==> src/rtl/hist_cdf_sequencer.sv <==
// hist_cdf_sequencer
// Frame-level controller for the histogram block. Delays frame_done, issues
// end_of_frame, waits for the copy-complete pulse, then sweeps every bin of
// the output RAM and streams a running sum (CDF). Between frames the same
// read port serves single-bin host reads.
module hist_cdf_sequencer #(
    parameter int BINS         = 256,
    parameter int ADDR_W       = 8,
    parameter int DATA_W       = 16,
    parameter int CDF_W        = 24,
    parameter int EOF_DELAY    = 4,
    parameter int WAIT_TIMEOUT = 1023
) (
    input  logic              clk,
    input  logic              rst,
    input  logic              frame_done,
    output logic              hist_end_of_frame,
    input  logic              hist_out_valid,
    output logic [ADDR_W-1:0] hist_addr,
    input  logic [DATA_W-1:0] hist_data,
    input  logic              host_req,
    input  logic [ADDR_W-1:0] host_addr,
    output logic [DATA_W-1:0] host_data,
    output logic              host_ack,
    output logic              cdf_valid,
    output logic [ADDR_W-1:0] cdf_bin,
    output logic [CDF_W-1:0]  cdf_value,
    output logic              cdf_last,
    output logic              busy,
    output logic              overflow,
    output logic              timeout
);

    // One shared counter covers the EOF delay, the wait timeout, the sweep
    // address (needs one extra bit to hold BINS) and the drain.
    localparam int CNT_LIM = (WAIT_TIMEOUT > BINS) ? WAIT_TIMEOUT : BINS;
    localparam int CNT_MAX = (CNT_LIM > EOF_DELAY) ? CNT_LIM : EOF_DELAY;
    localparam int CNT_W   = $clog2(CNT_MAX + 1) + 1;

    typedef enum logic [2:0] {
        IDLE,
        HOST_RD,
        EOF_DLY,
        WAIT_HIST,
        SWEEP,
        DRAIN
    } state_t;

    state_t            state_reg, state_next;
    logic [CNT_W-1:0]  cnt_reg, cnt_next;
    logic              pending_reg, pending_next;
    logic              overflow_reg, overflow_next;
    logic              timeout_reg, timeout_next;
    logic              eof_reg, eof_next;
    logic [ADDR_W-1:0] addr_reg, addr_next;
    logic [DATA_W-1:0] host_data_reg, host_data_next;
    logic              ack_reg, ack_next;
    // Read pipeline: stage 1 = address registered, stage 2 = BRAM sampled it.
    logic              rd_v1_reg, rd_v1_next;
    logic              rd_v2_reg, rd_v2_next;
    logic [ADDR_W-1:0] bin2_reg, bin2_next;
    logic [CDF_W-1:0]  acc_reg, acc_next;
    logic              cdf_valid_reg, cdf_valid_next;
    logic [ADDR_W-1:0] cdf_bin_reg, cdf_bin_next;
    logic [CDF_W-1:0]  cdf_value_reg, cdf_value_next;
    logic              cdf_last_reg, cdf_last_next;
    logic [CDF_W-1:0]  sum;

    assign busy = (state_reg != IDLE) && (state_reg != HOST_RD);

    // State and datapath registers, cleared asynchronously by rst low.
    always_ff @(posedge clk or negedge rst) begin
        if (!rst) begin
            state_reg     <= IDLE;
            cnt_reg       <= '0;
            pending_reg   <= 1'b0;
            overflow_reg  <= 1'b0;
            timeout_reg   <= 1'b0;
            eof_reg       <= 1'b0;
            addr_reg      <= '0;
            host_data_reg <= '0;
            ack_reg       <= 1'b0;
            rd_v1_reg     <= 1'b0;
            rd_v2_reg     <= 1'b0;
            bin2_reg      <= '0;
            acc_reg       <= '0;
            cdf_valid_reg <= 1'b0;
            cdf_bin_reg   <= '0;
            cdf_value_reg <= '0;
            cdf_last_reg  <= 1'b0;
        end else begin
            state_reg     <= state_next;
            cnt_reg       <= cnt_next;
            pending_reg   <= pending_next;
            overflow_reg  <= overflow_next;
            timeout_reg   <= timeout_next;
            eof_reg       <= eof_next;
            addr_reg      <= addr_next;
            host_data_reg <= host_data_next;
            ack_reg       <= ack_next;
            rd_v1_reg     <= rd_v1_next;
            rd_v2_reg     <= rd_v2_next;
            bin2_reg      <= bin2_next;
            acc_reg       <= acc_next;
            cdf_valid_reg <= cdf_valid_next;
            cdf_bin_reg   <= cdf_bin_next;
            cdf_value_reg <= cdf_value_next;
            cdf_last_reg  <= cdf_last_next;
        end
    end

    // Next-state, read pipeline and CDF accumulation.
    always_comb begin
        state_next     = state_reg;
        cnt_next       = cnt_reg;
        pending_next   = pending_reg;
        overflow_next  = overflow_reg;
        timeout_next   = timeout_reg;
        eof_next       = 1'b0;
        addr_next      = addr_reg;
        host_data_next = host_data_reg;
        ack_next       = 1'b0;
        rd_v1_next     = 1'b0;
        rd_v2_next     = rd_v1_reg;
        bin2_next      = addr_reg;
        acc_next       = acc_reg;
        cdf_valid_next = rd_v2_reg;
        cdf_bin_next   = cdf_bin_reg;
        cdf_value_next = cdf_value_reg;
        cdf_last_next  = 1'b0;
        sum            = acc_reg + CDF_W'(hist_data);

        // Stage 2 of the read pipeline: RAM data is valid for this edge.
        if (rd_v2_reg) begin
            cdf_bin_next   = bin2_reg;
            cdf_value_next = sum;
            cdf_last_next  = (bin2_reg == ADDR_W'(BINS - 1));
            acc_next       = sum;
        end

        // Frames that land while one is in flight are dropped and flagged.
        if (frame_done && busy) begin
            overflow_next = 1'b1;
        end

        case (state_reg)
            IDLE: begin
                if (frame_done || pending_reg) begin
                    if (frame_done && pending_reg) begin
                        overflow_next = 1'b1;
                    end
                    pending_next = 1'b0;
                    cnt_next     = '0;
                    state_next   = EOF_DLY;
                end else if (host_req && !ack_reg) begin
                    // Address goes out on this edge; ack two edges later.
                    addr_next  = host_addr;
                    cnt_next   = '0;
                    state_next = HOST_RD;
                end
            end
            HOST_RD: begin
                if (frame_done) begin
                    if (pending_reg) begin
                        overflow_next = 1'b1;
                    end
                    pending_next = 1'b1;
                end
                if (cnt_reg == CNT_W'(1)) begin
                    host_data_next = hist_data;
                    ack_next       = 1'b1;
                    state_next     = IDLE;
                end else begin
                    cnt_next = cnt_reg + CNT_W'(1);
                end
            end
            EOF_DLY: begin
                if (cnt_reg == CNT_W'(EOF_DELAY)) begin
                    eof_next   = 1'b1;
                    cnt_next   = '0;
                    state_next = WAIT_HIST;
                end else begin
                    cnt_next = cnt_reg + CNT_W'(1);
                end
            end
            WAIT_HIST: begin
                if (hist_out_valid) begin
                    cnt_next   = '0;
                    acc_next   = '0;
                    state_next = SWEEP;
                end else if (cnt_reg == CNT_W'(WAIT_TIMEOUT - 1)) begin
                    timeout_next = 1'b1;
                    state_next   = IDLE;
                end else begin
                    cnt_next = cnt_reg + CNT_W'(1);
                end
            end
            SWEEP: begin
                if (cnt_reg == CNT_W'(BINS)) begin
                    cnt_next   = '0;
                    state_next = DRAIN;
                end else begin
                    addr_next  = cnt_reg[ADDR_W-1:0];
                    rd_v1_next = 1'b1;
                    cnt_next   = cnt_reg + CNT_W'(1);
                end
            end
            DRAIN: begin
                if (cnt_reg == CNT_W'(1)) begin
                    state_next = IDLE;
                end else begin
                    cnt_next = cnt_reg + CNT_W'(1);
                end
            end
            default: state_next = IDLE;
        endcase
    end

    assign hist_end_of_frame = eof_reg;
    assign hist_addr         = addr_reg;
    assign host_data         = host_data_reg;
    assign host_ack          = ack_reg;
    assign cdf_valid         = cdf_valid_reg;
    assign cdf_bin           = cdf_bin_reg;
    assign cdf_value         = cdf_value_reg;
    assign cdf_last          = cdf_last_reg;
    assign overflow          = overflow_reg;
    assign timeout           = timeout_reg;

endmodule

==> config.mk <==
export PLATFORM = ihp-sg13g2
export DESIGN_NAME = hist_cdf_sequencer
export DESIGN_NICKNAME = d
export VERILOG_FILES = /design/src/rtl/hist_cdf_sequencer.sv
export SDC_FILE = /design/constraint.sdc
export NUM_CORES = 1
export LEC_CHECK = 0
export ABC_CLOCK_PERIOD_IN_PS = 3600
export BUFFER_PORTS_ARGS = -buffer_cell sg13g2_buf_2
export CORE_MARGIN = 30
export CORE_UTILIZATION = 30
export DETAILED_ROUTE_END_ITERATION = 8
export PLACE_DENSITY = 0.45
export SYNTH_ARGS = -nofsm -noshare
export SYNTH_HDL_FRONTEND = slang
export SYNTH_SLANG_ARGS = --single-unit
==> constraint.sdc <==
create_clock -name clk -period 3.6 [get_ports clk]
set_input_delay 0.18 -clock clk [delete_from_list [all_inputs] [get_ports clk]]
set_output_delay 0.18 -clock clk [all_outputs]
set_load 0.05 [all_outputs]
==> ihp-sg13g2_excerpts/config.mk <==
# Excerpt of ihp-sg13g2/config.mk
# The design's config.mk overrides what is set with ?=.
export DONT_USE_CELLS += \
sg13g2_lgcp_1 \
sg13g2_sighold \
sg13g2_slgcp_1 \
sg13g2_dfrbp_2
export CORE_MARGIN ?= 17.5
export PLACE_DENSITY ?= 0.65
export MIN_ROUTING_LAYER    ?= Metal2
export MAX_ROUTING_LAYER    ?= Metal5
==> ihp-sg13g2_excerpts/tech.lef <==
# Excerpt of ihp-sg13g2/lef/sg13g2_tech.lef
LAYER Metal2
  TYPE ROUTING ;
  DIRECTION VERTICAL ;
  PITCH 0.48 ;
  WIDTH 0.20 ;
END Metal2
LAYER Metal3
  TYPE ROUTING ;
  DIRECTION HORIZONTAL ;
  PITCH 0.42 ;
  WIDTH 0.20 ;
END Metal3
LAYER Metal4
  TYPE ROUTING ;
  DIRECTION VERTICAL ;
  PITCH 0.48 ;
  WIDTH 0.20 ;
END Metal4
LAYER Metal5
  TYPE ROUTING ;
  DIRECTION HORIZONTAL ;
  PITCH 0.42 ;
  WIDTH 0.20 ;
END Metal5
# Excerpt of ihp-sg13g2/lef/sg13g2_stdcell.lef
SITE CoreSite
  CLASS CORE ;
  SIZE 0.48 BY 3.78 ;
END CoreSite
==> ihp-sg13g2_excerpts/setRC.tcl <==
# Excerpt of ihp-sg13g2/setRC.tcl
# Resistance in kohm and capacitance in pF, per um of wire. Final timing uses extracted values instead.
set_layer_rc -layer Metal2 -resistance 2.53519E-03 -capacitance 1.69121E-04
set_layer_rc -layer Metal3 -resistance 1.54329E-03 -capacitance 1.82832E-04
set_layer_rc -layer Metal4 -resistance 6.31424E-04 -capacitance 1.66454E-04
set_layer_rc -layer Metal5 -resistance 6.84051E-04 -capacitance 8.57431E-05
set_wire_rc -signal -resistance 2.07259E-03 -capacitance 1.73072E-04
set_wire_rc -clock -resistance 2.48603E-03 -capacitance 1.44812E-04
==> ihp-sg13g2_excerpts/cells.lib <==
/* An excerpt, not the whole library; the values are those that the flow read. Cells: for some kinds
   of gate, the type with the most total area after synthesis (run 1). Some cells of the worst setup
   path after synthesis (run 1) are included. Delay tables are given for some arcs of that path, cut
   to the rows and columns near its slews and loads. Where several tables fit an arc's edges, the
   slowest sets its delay; tables that set no delay on this path are left out. Other cells,
   attributes and tables are omitted. */
/* ihp-sg13g2/lib/sg13g2_stdcell_typ_1p20V_25C.lib */
library (sg13g2_stdcell_typ_1p20V_25C) {
  delay_model : table_lookup;
  capacitive_load_unit (1,pf);
  leakage_power_unit : "1pW";
  time_unit : "1ns";
  voltage_unit : "1V";
  input_threshold_pct_fall : 50;
  input_threshold_pct_rise : 50;
  nom_temperature : 25;
  nom_voltage : 1.2;
  output_threshold_pct_fall : 50;
  output_threshold_pct_rise : 50;
  slew_lower_threshold_pct_fall : 20;
  slew_lower_threshold_pct_rise : 20;
  slew_upper_threshold_pct_fall : 80;
  slew_upper_threshold_pct_rise : 80;
  operating_conditions (sg13g2_stdcell_typ_1p20V_25C) {
    process : 1;
    temperature : 25;
    voltage : 1.2;
  }
  lu_table_template (TIMING_DELAY_7x7ds1) {
    variable_1 : input_net_transition;
    variable_2 : total_output_net_capacitance;
  }
  cell (sg13g2_a221oi_1) {
    area : 14.5152;
    pin (Y) {
      direction : "output";
      function : "!((A1*A2)+(B1*B2)+C1)";
      timing () {
        related_pin : "B2";
        timing_sense : negative_unate;
        timing_type : combinational;
        when : "(A1 * !A2 * B1 * !C1)";
        cell_rise (TIMING_DELAY_7x7ds1) {
          index_1 ("0.0186, 0.0966");
          index_2 ("0.001, 0.0234, 0.039");
          values ( \
            "0.107336, 0.3069, 0.444153", \
            "0.136267, 0.33759, 0.475176" \
          );
        }
      }
    }
    pin (A1) {
      direction : "input";
      capacitance : 0.00296655;
    }
    pin (A2) {
      direction : "input";
      capacitance : 0.00300247;
    }
    pin (B1) {
      direction : "input";
      capacitance : 0.00292453;
    }
    pin (B2) {
      direction : "input";
      capacitance : 0.00302059;
    }
    pin (C1) {
      direction : "input";
      capacitance : 0.0028559;
    }
  }
  cell (sg13g2_buf_1) {
    area : 7.2576;
    pin (X) {
      direction : "output";
      function : "A";
      timing () {
        related_pin : "A";
        timing_sense : positive_unate;
        timing_type : combinational;
        cell_fall (TIMING_DELAY_7x7ds1) {
          index_1 ("0.0186, 0.0966");
          index_2 ("0.001, 0.0234, 0.039");
          values ( \
            "0.0526983, 0.107891, 0.142774", \
            "0.0854813, 0.142136, 0.177085" \
          );
        }
      }
    }
    pin (A) {
      direction : "input";
      capacitance : 0.00226339;
    }
  }
  cell (sg13g2_dfrbpq_1) {
    area : 48.9888;
    cell_leakage_power : 510.516;
    pin (Q) {
      direction : "output";
      function : "IQ";
      timing () {
        related_pin : "CLK";
        timing_sense : non_unate;
        timing_type : rising_edge;
        cell_fall (TIMING_DELAY_7x7ds1) {
          index_1 ("0.0186, 0.0966");
          index_2 ("0.001, 0.0234, 0.039");
          values ( \
            "0.154285, 0.209118, 0.243731", \
            "0.191894, 0.246853, 0.281603" \
          );
        }
      }
    }
    pin (CLK) {
      direction : "input";
      capacitance : 0.00276968;
    }
    pin (D) {
      direction : "input";
      capacitance : 0.00141962;
    }
    pin (RESET_B) {
      direction : "input";
      capacitance : 0.00508666;
    }
    ff (IQ,IQN) {
      clear : "RESET_B'";
      clocked_on : "CLK";
      next_state : "D";
    }
  }
  cell (sg13g2_mux2_1) {
    area : 18.144;
    cell_leakage_power : 246.339;
    pin (X) {
      direction : "output";
      function : "(!S*A0)+(S*A1)";
      timing () {
        related_pin : "A1";
        timing_sense : positive_unate;
        timing_type : combinational;
        cell_rise (TIMING_DELAY_7x7ds1) {
          index_1 ("0.0186, 0.0966");
          index_2 ("0.001, 0.0234");
          values ( \
            "0.0739772, 0.147182", \
            "0.10688, 0.181721" \
          );
        }
      }
    }
    pin (A0) {
      direction : "input";
      capacitance : 0.00278055;
    }
    pin (A1) {
      direction : "input";
      capacitance : 0.00288461;
    }
    pin (S) {
      direction : "input";
      capacitance : 0.00505031;
    }
  }
  cell (sg13g2_nor2_1) {
    area : 7.2576;
    cell_leakage_power : 82.9235;
    pin (Y) {
      direction : "output";
      function : "!(A+B)";
    }
    pin (A) {
      direction : "input";
      capacitance : 0.00304068;
    }
    pin (B) {
      direction : "input";
      capacitance : 0.00291906;
    }
  }
  cell (sg13g2_o21ai_1) {
    area : 9.072;
    cell_leakage_power : 126.64;
    pin (Y) {
      direction : "output";
      function : "!((A1+A2)*B1)";
      timing () {
        related_pin : "B1";
        timing_sense : negative_unate;
        timing_type : combinational;
        when : "(!A1 * A2)";
        cell_rise (TIMING_DELAY_7x7ds1) {
          index_1 ("0.0186, 0.0966");
          index_2 ("0.001, 0.0234, 0.039");
          values ( \
            "0.0262113, 0.103863, 0.156151", \
            "0.049992, 0.147256, 0.200681" \
          );
        }
      }
    }
    pin (A1) {
      direction : "input";
      capacitance : 0.00337155;
    }
    pin (A2) {
      direction : "input";
      capacitance : 0.0033406;
    }
    pin (B1) {
      direction : "input";
      capacitance : 0.00320963;
    }
  }
  cell (sg13g2_or3_1) {
    area : 12.7008;
    pin (X) {
      direction : "output";
      function : "(A+B+C)";
      timing () {
        related_pin : "A";
        timing_sense : positive_unate;
        timing_type : combinational;
        cell_fall (TIMING_DELAY_7x7ds1) {
          index_1 ("0.0186, 0.0966");
          index_2 ("0.001, 0.0234");
          values ( \
            "0.132965, 0.207909", \
            "0.159973, 0.235072" \
          );
        }
      }
    }
    pin (A) {
      direction : "input";
      capacitance : 0.00259423;
    }
    pin (B) {
      direction : "input";
      capacitance : 0.00252763;
    }
    pin (C) {
      direction : "input";
      capacitance : 0.00240308;
    }
  }
  cell (sg13g2_xnor2_1) {
    area : 14.5152;
    pin (Y) {
      direction : "output";
      function : "!(A^B)";
      timing () {
        related_pin : "B";
        timing_sense : positive_unate;
        timing_type : combinational;
        when : "A";
        cell_rise (TIMING_DELAY_7x7ds1) {
          index_1 ("0.0186, 0.0966, 0.174");
          index_2 ("0.001, 0.0234, 0.039");
          values ( \
            "0.0680719, 0.134896, 0.177704", \
            "0.100331, 0.168662, 0.211868", \
            "0.121679, 0.190904, 0.234317" \
          );
        }
      }
    }
    pin (A) {
      direction : "input";
      capacitance : 0.00562179;
    }
    pin (B) {
      direction : "input";
      capacitance : 0.00508831;
    }
  }
}
======== The excerpt's cells in the synthesized netlist (run 1) ========
cells by type
  cell                           number  total area (um^2)
  dfrbpq_1                       111     5437.8
  mux2_1                         54      979.8
  o21ai_1                        56      508.0
  nor2_1                         62      450.0
  xnor2_1                        30      435.5
  buf_1                          31      225.0
  a221oi_1                       11      159.7
  or3_1                          12      152.4
  types not in the excerpt (28)  267     2645.2
  total                          634     10993.2

======== Worst setup path after synthesis (run 1), arc by arc ========
No wires, ideal clock.
start of the path
  path type ............................... reg-to-reg
  clock arrival at the launching flip-flop .. 0.0000 ns
arcs
  cell      arc     edges       input slew (ns)  fanout  load capacitance (pF)  arc delay (ns)
  dfrbpq_1  CLK->Q  rise->fall  0.0000           5       0.0195                 0.1906
  a21o_2    A1->X   fall->fall  0.0676           2       0.0060                 0.1437
  a221oi_1  B2->Y   fall->rise  0.0355           3       0.0089                 0.1838
  or2_1     B->X    rise->rise  0.1793           2       0.0059                 0.1235
  a221oi_1  A1->Y   rise->fall  0.0398           1       0.0022                 0.0668
  buf_1     A->X    fall->fall  0.0813           6       0.0205                 0.1281
  or3_1     A->X    fall->fall  0.0720           1       0.0022                 0.1556
  buf_1     A->X    fall->fall  0.0324           4       0.0143                 0.0914
  o21ai_1   B1->Y   fall->rise  0.0535           1       0.0025                 0.0428
  and4_1    B->X    rise->rise  0.0652           2       0.0081                 0.1716
  xnor2_1   B->Y    rise->rise  0.0587           1       0.0029                 0.0905
  mux2_1    A1->X   rise->rise  0.0610           1       0.0014                 0.0932
at the end point
  data arrival time ....................... 1.4816 ns
  required time ........................... 3.4817 ns
  setup slack ............................. 2.0002 ns

==> results of run 1 <==
-- critical path, cell delays in order, from the launching register on --
cell and delay [ns]:
dfrbpq_1 0.20, buf_1 0.15, inv_2 0.09, a221oi_1 0.18, a221oi_1 0.08, o21ai_1 0.15, nand3_1 0.19, a22oi_1 0.21
o21ai_1 0.14, buf_1 0.16, buf_1 0.16, or3_1 0.17, a21oi_1 0.08
-- cells by family after synthesis --
family | after synthesis | share of synthesized area (%)
AOI/OAI and AO/OA | 113 | 10.4
xor gates and xnor gates | 39 | 5.15
buffers and inverters | 69 | 5.84
DFF | 111 | 49.5
muxes | 55 | 9.26
and+or+nand+nor | 247 | 19.9
-- cell type report --
cell class              instances  area, um^2
clock buffers                  17         749
flip-flops and latches        111        5440
inverters                      16        94.3
multi-input cells             454        4910
fillers                      2313       23700
repair buffers                142        1200
clock inverters                 1        5.44
-- path summary, 6_finish.rpt --
kind | to | slack, ns | depth (start not counted)
max in group asynchronous | cnt_reg[0] | 2.68 | 4
hold reg to reg | cdf_valid_next | 0.20 | 0
hold / removal | cdf_bin[4] | 0.09 | 1
setup / recovery | acc_reg[23] | 1.52 | 12
min in group clk | overflow | 0.09 | 3
setup reg to reg | acc_reg[23] | 1.52 | 12
-- layout by cell type (no fill, tap or decap), types with 8 or more instances in the layout --
master / netlist / routed
mux2_1: 54 / 54
dfrbpq_1: 111 / 111
nand4_1: 8 / 8
nand2_1: 50 / 50
and2_1: 11 / 11
nor3_1: 17 / 17
o21ai_1: 56 / 56
or2_1: 8 / 8
inv_1: 14 / 15
buf_1: 31 / 51
xor2_1: 9 / 9
xnor2_1: 30 / 30
or3_1: 12 / 12
nor4_1: 13 / 13
nand3_1: 32 / 32
nor2_1: 62 / 62
a221oi_1: 11 / 11
buf_2: 11 / 91
nand2b_1: 12 / 12
buf_16: 0 / 16
a21oi_1: 30 / 30
-- per-layer routing --
metal	up-vias	part of all wire (%)	global-route usage, %
Metal5	-	0	0
Metal4	0	0.88	0
Metal3	56	45	7.78
Metal2	2131	54	11.6
Metal1	2503	-	-
-- synthesized netlist by cell type (7+ instances only) --
cell type	number	area share, %
o21ai_1	56	4.6
nor2_1	62	4.1
dfrbpq_1	111	49
nand4_1	8	0.79
inv_1	14	0.69
nor4_1	13	1.3
xnor2_1	30	4.0
nand2_1	50	3.3
buf_2	11	0.91
or3_1	12	1.4
and2_1	11	0.91
nand2b_1	12	0.99
or2_1	8	0.66
a221oi_1	11	1.5
mux2_1	54	8.9
buf_1	31	2.0
nor3_1	17	1.4
nand3_1	32	2.6
buf_8	7	1.5
a21oi_1	30	2.5
xor2_1	9	1.2
-- power by group through the flow --
stage | combinational, mW | sequential [mW] | clock (mW)
6_report | 1.76 | 2.52 | 1.02
5_1_grt | 1.91 | 2.58 | 1.10
4_1_cts | 1.79 | 2.54 | 1.05
3_5_place_dp | 1.78 | 2.55 | 0
3_3_place_gp | 1.78 | 2.55 | 0
2_1_floorplan | 0.890 | 2.94 | 0
==> metrics.cfg, run 1 <==
[status]
status=complete, but fails checks
violations=fanout limit

[timing]
holdWs_ns=0.0852
period_minus_slack_ns=2.08
fmax_mhz=480
setup_viol=0
fin_worst_skew_ns=0.0195
hold_viol=0
maxSlewViolCount=0
grt_setup_unrepaired=no
max_slew_margin_pct=83.7
worstMarginPinSlew_ns=0.409
layout_setup_ws_ns=1.52
tns_ns=0
fanout_violations=1
finalCritPeriodShare_pct=57.8

[yosys]
syn_inst=634
syn_avg_cell_area_um2=17.3
ys_seq_area_share_pct=49.5
yosys_warnings=1
synthFlopType=dfrbpq_1
synthDistinctLibCells=36
syn_nets=663
synth_seq_cells=111
synthesis.area_um2=11000

[detailed_routing]
ant_nets=0
wl_metal3_um=10100
avgRoutedWirePerCell_um=30.0
first_pass_iters=4
drt-metal2-wl_um=12000
vias=4690
drt-total-wl_um=22300
wl_metal4_um=197
route.detailed.drc=0
drtIter0Drc=198
avgViaCountPerCell=6.33

[clocking]
clk_pin_slew_ns=0.03
cts.path.max_buffers=2
cts_root_buf=buf_8
cts_buffers=17
numClockSinks=111
h-tree-depth=4
postCtsHoldBufs=0
cts_setup_buffers=0
cts_tree=done
worstSkewPairLatency_ns=0.31
cts_resized=0

[die]
die_h_um=251
rows=50
dieArea_um2=63200
core_um2=36100
n_tap_cell=0
chipWidth_um=251
ios=92
start_util_pct=30.4

[setup_path]
critPathArrivalTime_ns=2.26
required_ns=3.78
end_kind=flop
path_class=flop to flop
r2r-start=acc_reg[9]
critPathLaunchType=flop
crit_path_start=acc_reg[9]
path_max_fanout=8

[pwr]
swShare_pct=31.8
power.density_nw_per_um2=428
p_seq_share_pct=47.6
ir_worst_vdd_v=0.00550
power_frac_clock_pct=19.2
power_mw=5.30
net-switching-power_mw=1.69
comb_power_share_pct=33.2
internal-power_mw=3.61
p_leak_nw=1550

[min_path]
hold_class=input pin to asynchronous set/reset pin

[placement]
post-place-ws_ns=1.46
placed_area_um2=11600
place_congestion=0.520
place_inst=723
dpl.hpwl_um=17700
portBuffers=91

[final_layout]
design_area_um2=12400
drive_above_1_share_pct=15.8
post-route-util_pct=34.3
synthToLayoutAreaGrowth_pct=12.8
nets=771
stdcell_count=741
diodes=0

[grt]
overflow=0
grt_max_degree=17
grt_pass1_vias=4875
antenna_found_initial=0
grt_pass1_wl_um=33800
track_usage_pct=4.74

[run]
drv_cap=0

Note: power is estimated with default switching activity, not from simulation.
==> inputs of run 2 (changes only) <==
ABC_CLOCK_PERIOD_IN_PS = 1950   (was 3600)
clock period = 1.95 ns   (was 3.6 ns; I/O delays follow)
==> run 2 against run 1 <==
The flow still finishes with violations (fanout limit). Total power increased by 86%. Cell count increased by 3.4%. Cell area increased by 2.2%. Clock power up 84%. Combinational power increased by 89%. Flip-flop and latch count is the same. Routed wire length is 2.4% higher. Critical path depth shrank 2. Clock skew down 0.014 ns. Via count grew 1.4%. Largest power group unchanged.
==> metrics.cfg, run 2 (synthesis gave the netlist of run 1 again) <==
[timing]
maxSlewViolCount=0
fanout_violations=1
holdWs_ns=0.0289
worstMarginPinSlew_ns=0.337
setup_viol=0
finalCritPeriodShare_pct=91.7
fmax_mhz=559
tns_ns=0
period_minus_slack_ns=1.79
grt_setup_unrepaired=no
fin_worst_skew_ns=0.00597
max_slew_margin_pct=86.6
hold_viol=0

[clocking]
numClockSinks=111
h-tree-depth=4
cts_tree=done
cts.path.max_buffers=2
cts_buffers=17
cts_root_buf=buf_8
clk_pin_slew_ns=0.03
worstSkewPairLatency_ns=0.30
cts_resized=0

[grt]
track_usage_pct=4.89
overflow=0
grt_pass1_vias=4998
antenna_found_initial=0
grt_max_degree=17
grt_pass1_wl_um=34800

[setup_path]
required_ns=2.12
end_kind=flop
path_class=flop to flop
critPathArrivalTime_ns=1.96
critPathLaunchType=flop
ff2ff_setup_slack_ns=0.16
path_max_fanout=6
r2r-start=acc_reg[0]
timing.rr.end=acc_reg[11]
r2r_cells=10

[detailed_routing]
avgRoutedWirePerCell_um=29.8
avgViaCountPerCell=6.21
drt-total-wl_um=22800
vias=4755
drtIter0Drc=153
first_pass_iters=4
wl_metal3_um=10400
route.detailed.drc=0
wl_metal4_um=297
drt-metal2-wl_um=12100
ant_nets=0

[min_path]
hold_class=input pin to flop
min-delay-start=hist_data[13]
hold_path_end=host_data[13]
min_path_cells=2

[run]
drv_cap=0

[die]
core_um2=36100
dieArea_um2=63200
start_util_pct=30.4
die_h_um=251
ios=92
n_tap_cell=0
chipWidth_um=251
rows=50

[final_layout]
diodes=0
design_area_um2=12700
nets=796
drive_above_1_share_pct=16.6
post-route-util_pct=35.1
synthToLayoutAreaGrowth_pct=15.2
final_cell_mix=dfrbpq_1, buf_2, buf_1
final_common_cell=dfrbpq_1

[placement]
place_congestion=0.521
portBuffers=91
placed_area_um2=11800
dpl.hpwl_um=18200

[pwr]
ir_worst_vdd_v=0.00494
power.density_nw_per_um2=779
p_leak_nw=1530
power_mw=9.87

[status]
violations=fanout limit
status=complete, but fails checks

run 2: changes by cell type in the layout (fill, tap and decap cells not counted):
cell	before	now
buf_4	0	2
buf_1	51	64
dlygate4sd3_1	0	2
buf_2	91	96
buf_8	1	4
run 2: repair_timing:
item                                    in CTS  in global routing
endpoints found under the hold margin        3                  0
hold buffers                                 2                  0
endpoints found under the setup margin       0                 12
setup buffers                                0                  5
run 2: layout make-up:
| class | instances | area (um^2) |
|---|---|---|
| multi-input cells | 454 | 4910 |
| flip-flops and latches | 111 | 5440 |
| fillers | 2326 | 23400 |
| clock buffers | 17 | 749 |
| clock inverters | 1 | 5.44 |
| repair buffers | 167 | 1470 |
| inverters | 16 | 94.3 |
run 2: power by group:
part           switching (mW)  internal (mW)  total [mW]
registers               0.394           4.27        4.66
clock network           0.651           1.23        1.88
logic                    2.10           1.23        3.33
run 2: through the flow:
| step | cells | setup WS [ns] |
|---|---|---|
| finish | 766 | 0.162 |
| global route | 766 | 0.0118 |
| CTS | 761 | 0.0319 |
| detailed placement | 741 | 0.0201 |
| global placement | 741 | 0.0867 |
| floorplan | 634 | 0.350 |
run 2: how the worst max path moves through the flow:
stage / to / start / slack, ns / cells past startpoint
after floorplan: cdf_value[10] / acc_reg[0] / 0.35 / 11
after global placement: cdf_value[23] / acc_reg[0] / 0.09 / 10
after detailed placement: cdf_value[19] / acc_reg[0] / 0.02 / 10
after CTS: cdf_value[19] / acc_reg[0] / 0.03 / 10
after global routing: cdf_value[19] / acc_reg[0] / 0.01 / 12
final: acc_reg[11] / acc_reg[0] / 0.16 / 10
run 2: metal layers:
| metal | up-vias | GRT usage [%] | share of wire [%] |
|---|---|---|---|
| Metal5 | - | 0 | 0 |
| Metal3 | 48 | 7.94 | 45 |
| Metal1 | 2550 | - | - |
| Metal2 | 2157 | 12.0 | 53 |
| Metal4 | 0 | 0.0694 | 1.3 |
run 2: critical path: stages (launching register included):
cell	delay [ns]
dfrbpq_1	0.21
a21o_2	0.15
a221oi_1	0.23
or2_1	0.15
a221oi_1	0.09
buf_2	0.14
nor3_2	0.16
a221oi_1	0.08
o21ai_1	0.21
or4_1	0.15
nand4_1	0.09
==> inputs of run 3 (changes only) <==
CORE_ASPECT_RATIO = 0.9   (was default)
REMOVE_ABC_BUFFERS = 1   (was default)
==> run 3 against run 2 <==
The run still ends with fanout limit unresolved. Die area about the same. Maximum frequency shrank 0.51%. Cell area about the same. Critical endpoint unchanged. Largest cell class unchanged. Critical path type unchanged. Sequential power barely moved.
==> metrics.cfg, run 3 (synthesis gave the netlist of run 1 again) <==
[detailed_routing]
vias=4837
avgViaCountPerCell=6.32
avgRoutedWirePerCell_um=29.6
drt-metal2-wl_um=12200
ant_nets=0
drt-total-wl_um=22600
first_pass_iters=4
wl_metal3_um=10200
drtIter0Drc=269
wl_metal4_um=255
route.detailed.drc=0

[placement]
placed_area_um2=11800
dpl.hpwl_um=18100
portBuffers=91
place_congestion=0.510

[timing]
setup_viol=0
fin_worst_skew_ns=0.00428
fanout_violations=1
holdWs_ns=0.0203
period_minus_slack_ns=1.80
hold_viol=0
fmax_mhz=556
worstMarginPinSlew_ns=0.331
finalCritPeriodShare_pct=92.2
maxSlewViolCount=0
max_slew_margin_pct=86.8

[grt]
grt_pass1_wl_um=34700
grt_max_degree=17
antenna_found_initial=0
grt_pass1_vias=4974
track_usage_pct=4.76
overflow=0

[setup_path]
critPathArrivalTime_ns=1.97
cp_slowest_cell=o21ai_1
cpMostUsedCell=a221oi_1
crit_chain=a21o_2 -> a221oi_1 -> or2_1 -> a221oi_1 -> buf_2 -> nor3_2 -> a221oi_1 -> o21ai_1 -> or4_1 -> nand4_1
max_stage_delay_ns=0.25
path_class=flop to flop
required_ns=2.12
critPathLaunchType=flop
path_max_fanout=6
end_kind=flop
crit_path_start=acc_reg[1]
r2r-start=acc_reg[1]

[clocking]
cts_buffers=17
cts_tree=done
cts_root_buf=buf_8
h-tree-depth=4
worstSkewPairLatency_ns=0.30
clk_pin_slew_ns=0.03
cts.path.max_buffers=2
numClockSinks=111

[status]
violations=fanout limit
status=complete, but fails checks

[min_path]
min-delay-start=hist_data[3]
hold_class=input pin to flop

[final_layout]
num-fill-cells=2305
nets=795
synthToLayoutAreaGrowth_pct=15.2
final_common_cell=dfrbpq_1
diodes=0
design_area_um2=12700
drive_above_1_share_pct=17.0
final_cell_mix=dfrbpq_1, buf_2, nor2_1

[die]
core_um2=35700
die_h_um=242
ios=92
n_tap_cell=0
chipWidth_um=262
rows=47
start_util_pct=30.8
dieArea_um2=63200

[run]
drv_cap=0

[pwr]
power_mw=9.84
ir_worst_vdd_v=0.0216
power.density_nw_per_um2=777
p_leak_nw=1510

## run 3: cell types whose count changed in the layout (fill, tap and decap cells not counted), sizes merged
| cell | change |
|---|---|
| dlygate4sd3 | +4 |
| buf | -5 |
## run 3: cell type report
class | instances | area [um^2] | area share [%]
Sequential cell | 111 | 5440 | 43.0
Timing Repair Buffer | 166 | 1460 | 11.5
Inverter | 16 | 94.3 | 0.745
Multi-Input combinational cell | 454 | 4910 | 38.8
Clock buffer | 17 | 749 | 5.92
Clock inverter | 1 | 5.44 | 0.0430
## run 3: where the power goes
group | switching, mW | internal (mW)
clock | 0.646 | 1.23
sequential | 0.364 | 4.27
combinational | 2.12 | 1.21
total | 3.13 | 6.71
## run 3: repair_timing
item                       in CTS  in global routing
setup buffers                   0                  6
hold endpoints to repair        7                  0
setup endpoints to repair       0                 17
resized for setup               0                  3
hold buffers                    6                  0
## run 3: layer usage
metal   up-vias  GRT usage [%]  share of wire [%]
Metal2     2211           11.6                 54
Metal5        -              0                  0
Metal1     2552              -                  -
Metal3       74           7.84                 45
Metal4        0              0                1.1
## run 3: path summary, 6_finish.rpt
kind | slack (ns) | end | cells after the start
max | 0.15 | acc_reg[11] | 10
max reg2reg | 0.15 | acc_reg[11] | 10
min | 0.02 | host_data[3] | 2
max in group asynchronous | 1.22 | bin2_reg[7] | 4
min in group asynchronous | 0.06 | acc_reg[21] | 1
min reg2reg | 0.19 | cdf_valid_next | 0
## run 3: critical path: cells and delay by family (launching register included)
family | cells | cell delay (ns)
AOI/OAI and AO/OA | 5 | 0.79
buffers and inverters | 1 | 0.14
DFF | 1 | 0.21
and+or+nand+nor | 4 | 0.54
## run 3: through the flow
| step | std cells | utilization, % | setup slack [ns] | TNS (ns) |
|---|---|---|---|---|
| 2_1_floorplan | 581 | - | 0.0414 | 0 |
| 3_3_place_gp | 735 | 32.9 | 0.0834 | 0 |
| 3_5_place_dp | 735 | 32.9 | 0.0294 | 0 |
| 4_1_cts | 759 | 35.3 | 0.0145 | 0 |
| 5_1_grt | 765 | 35.4 | -0.00880 | -0.00880 |
| 6_report | 765 | 35.4 | 0.153 | 0 |
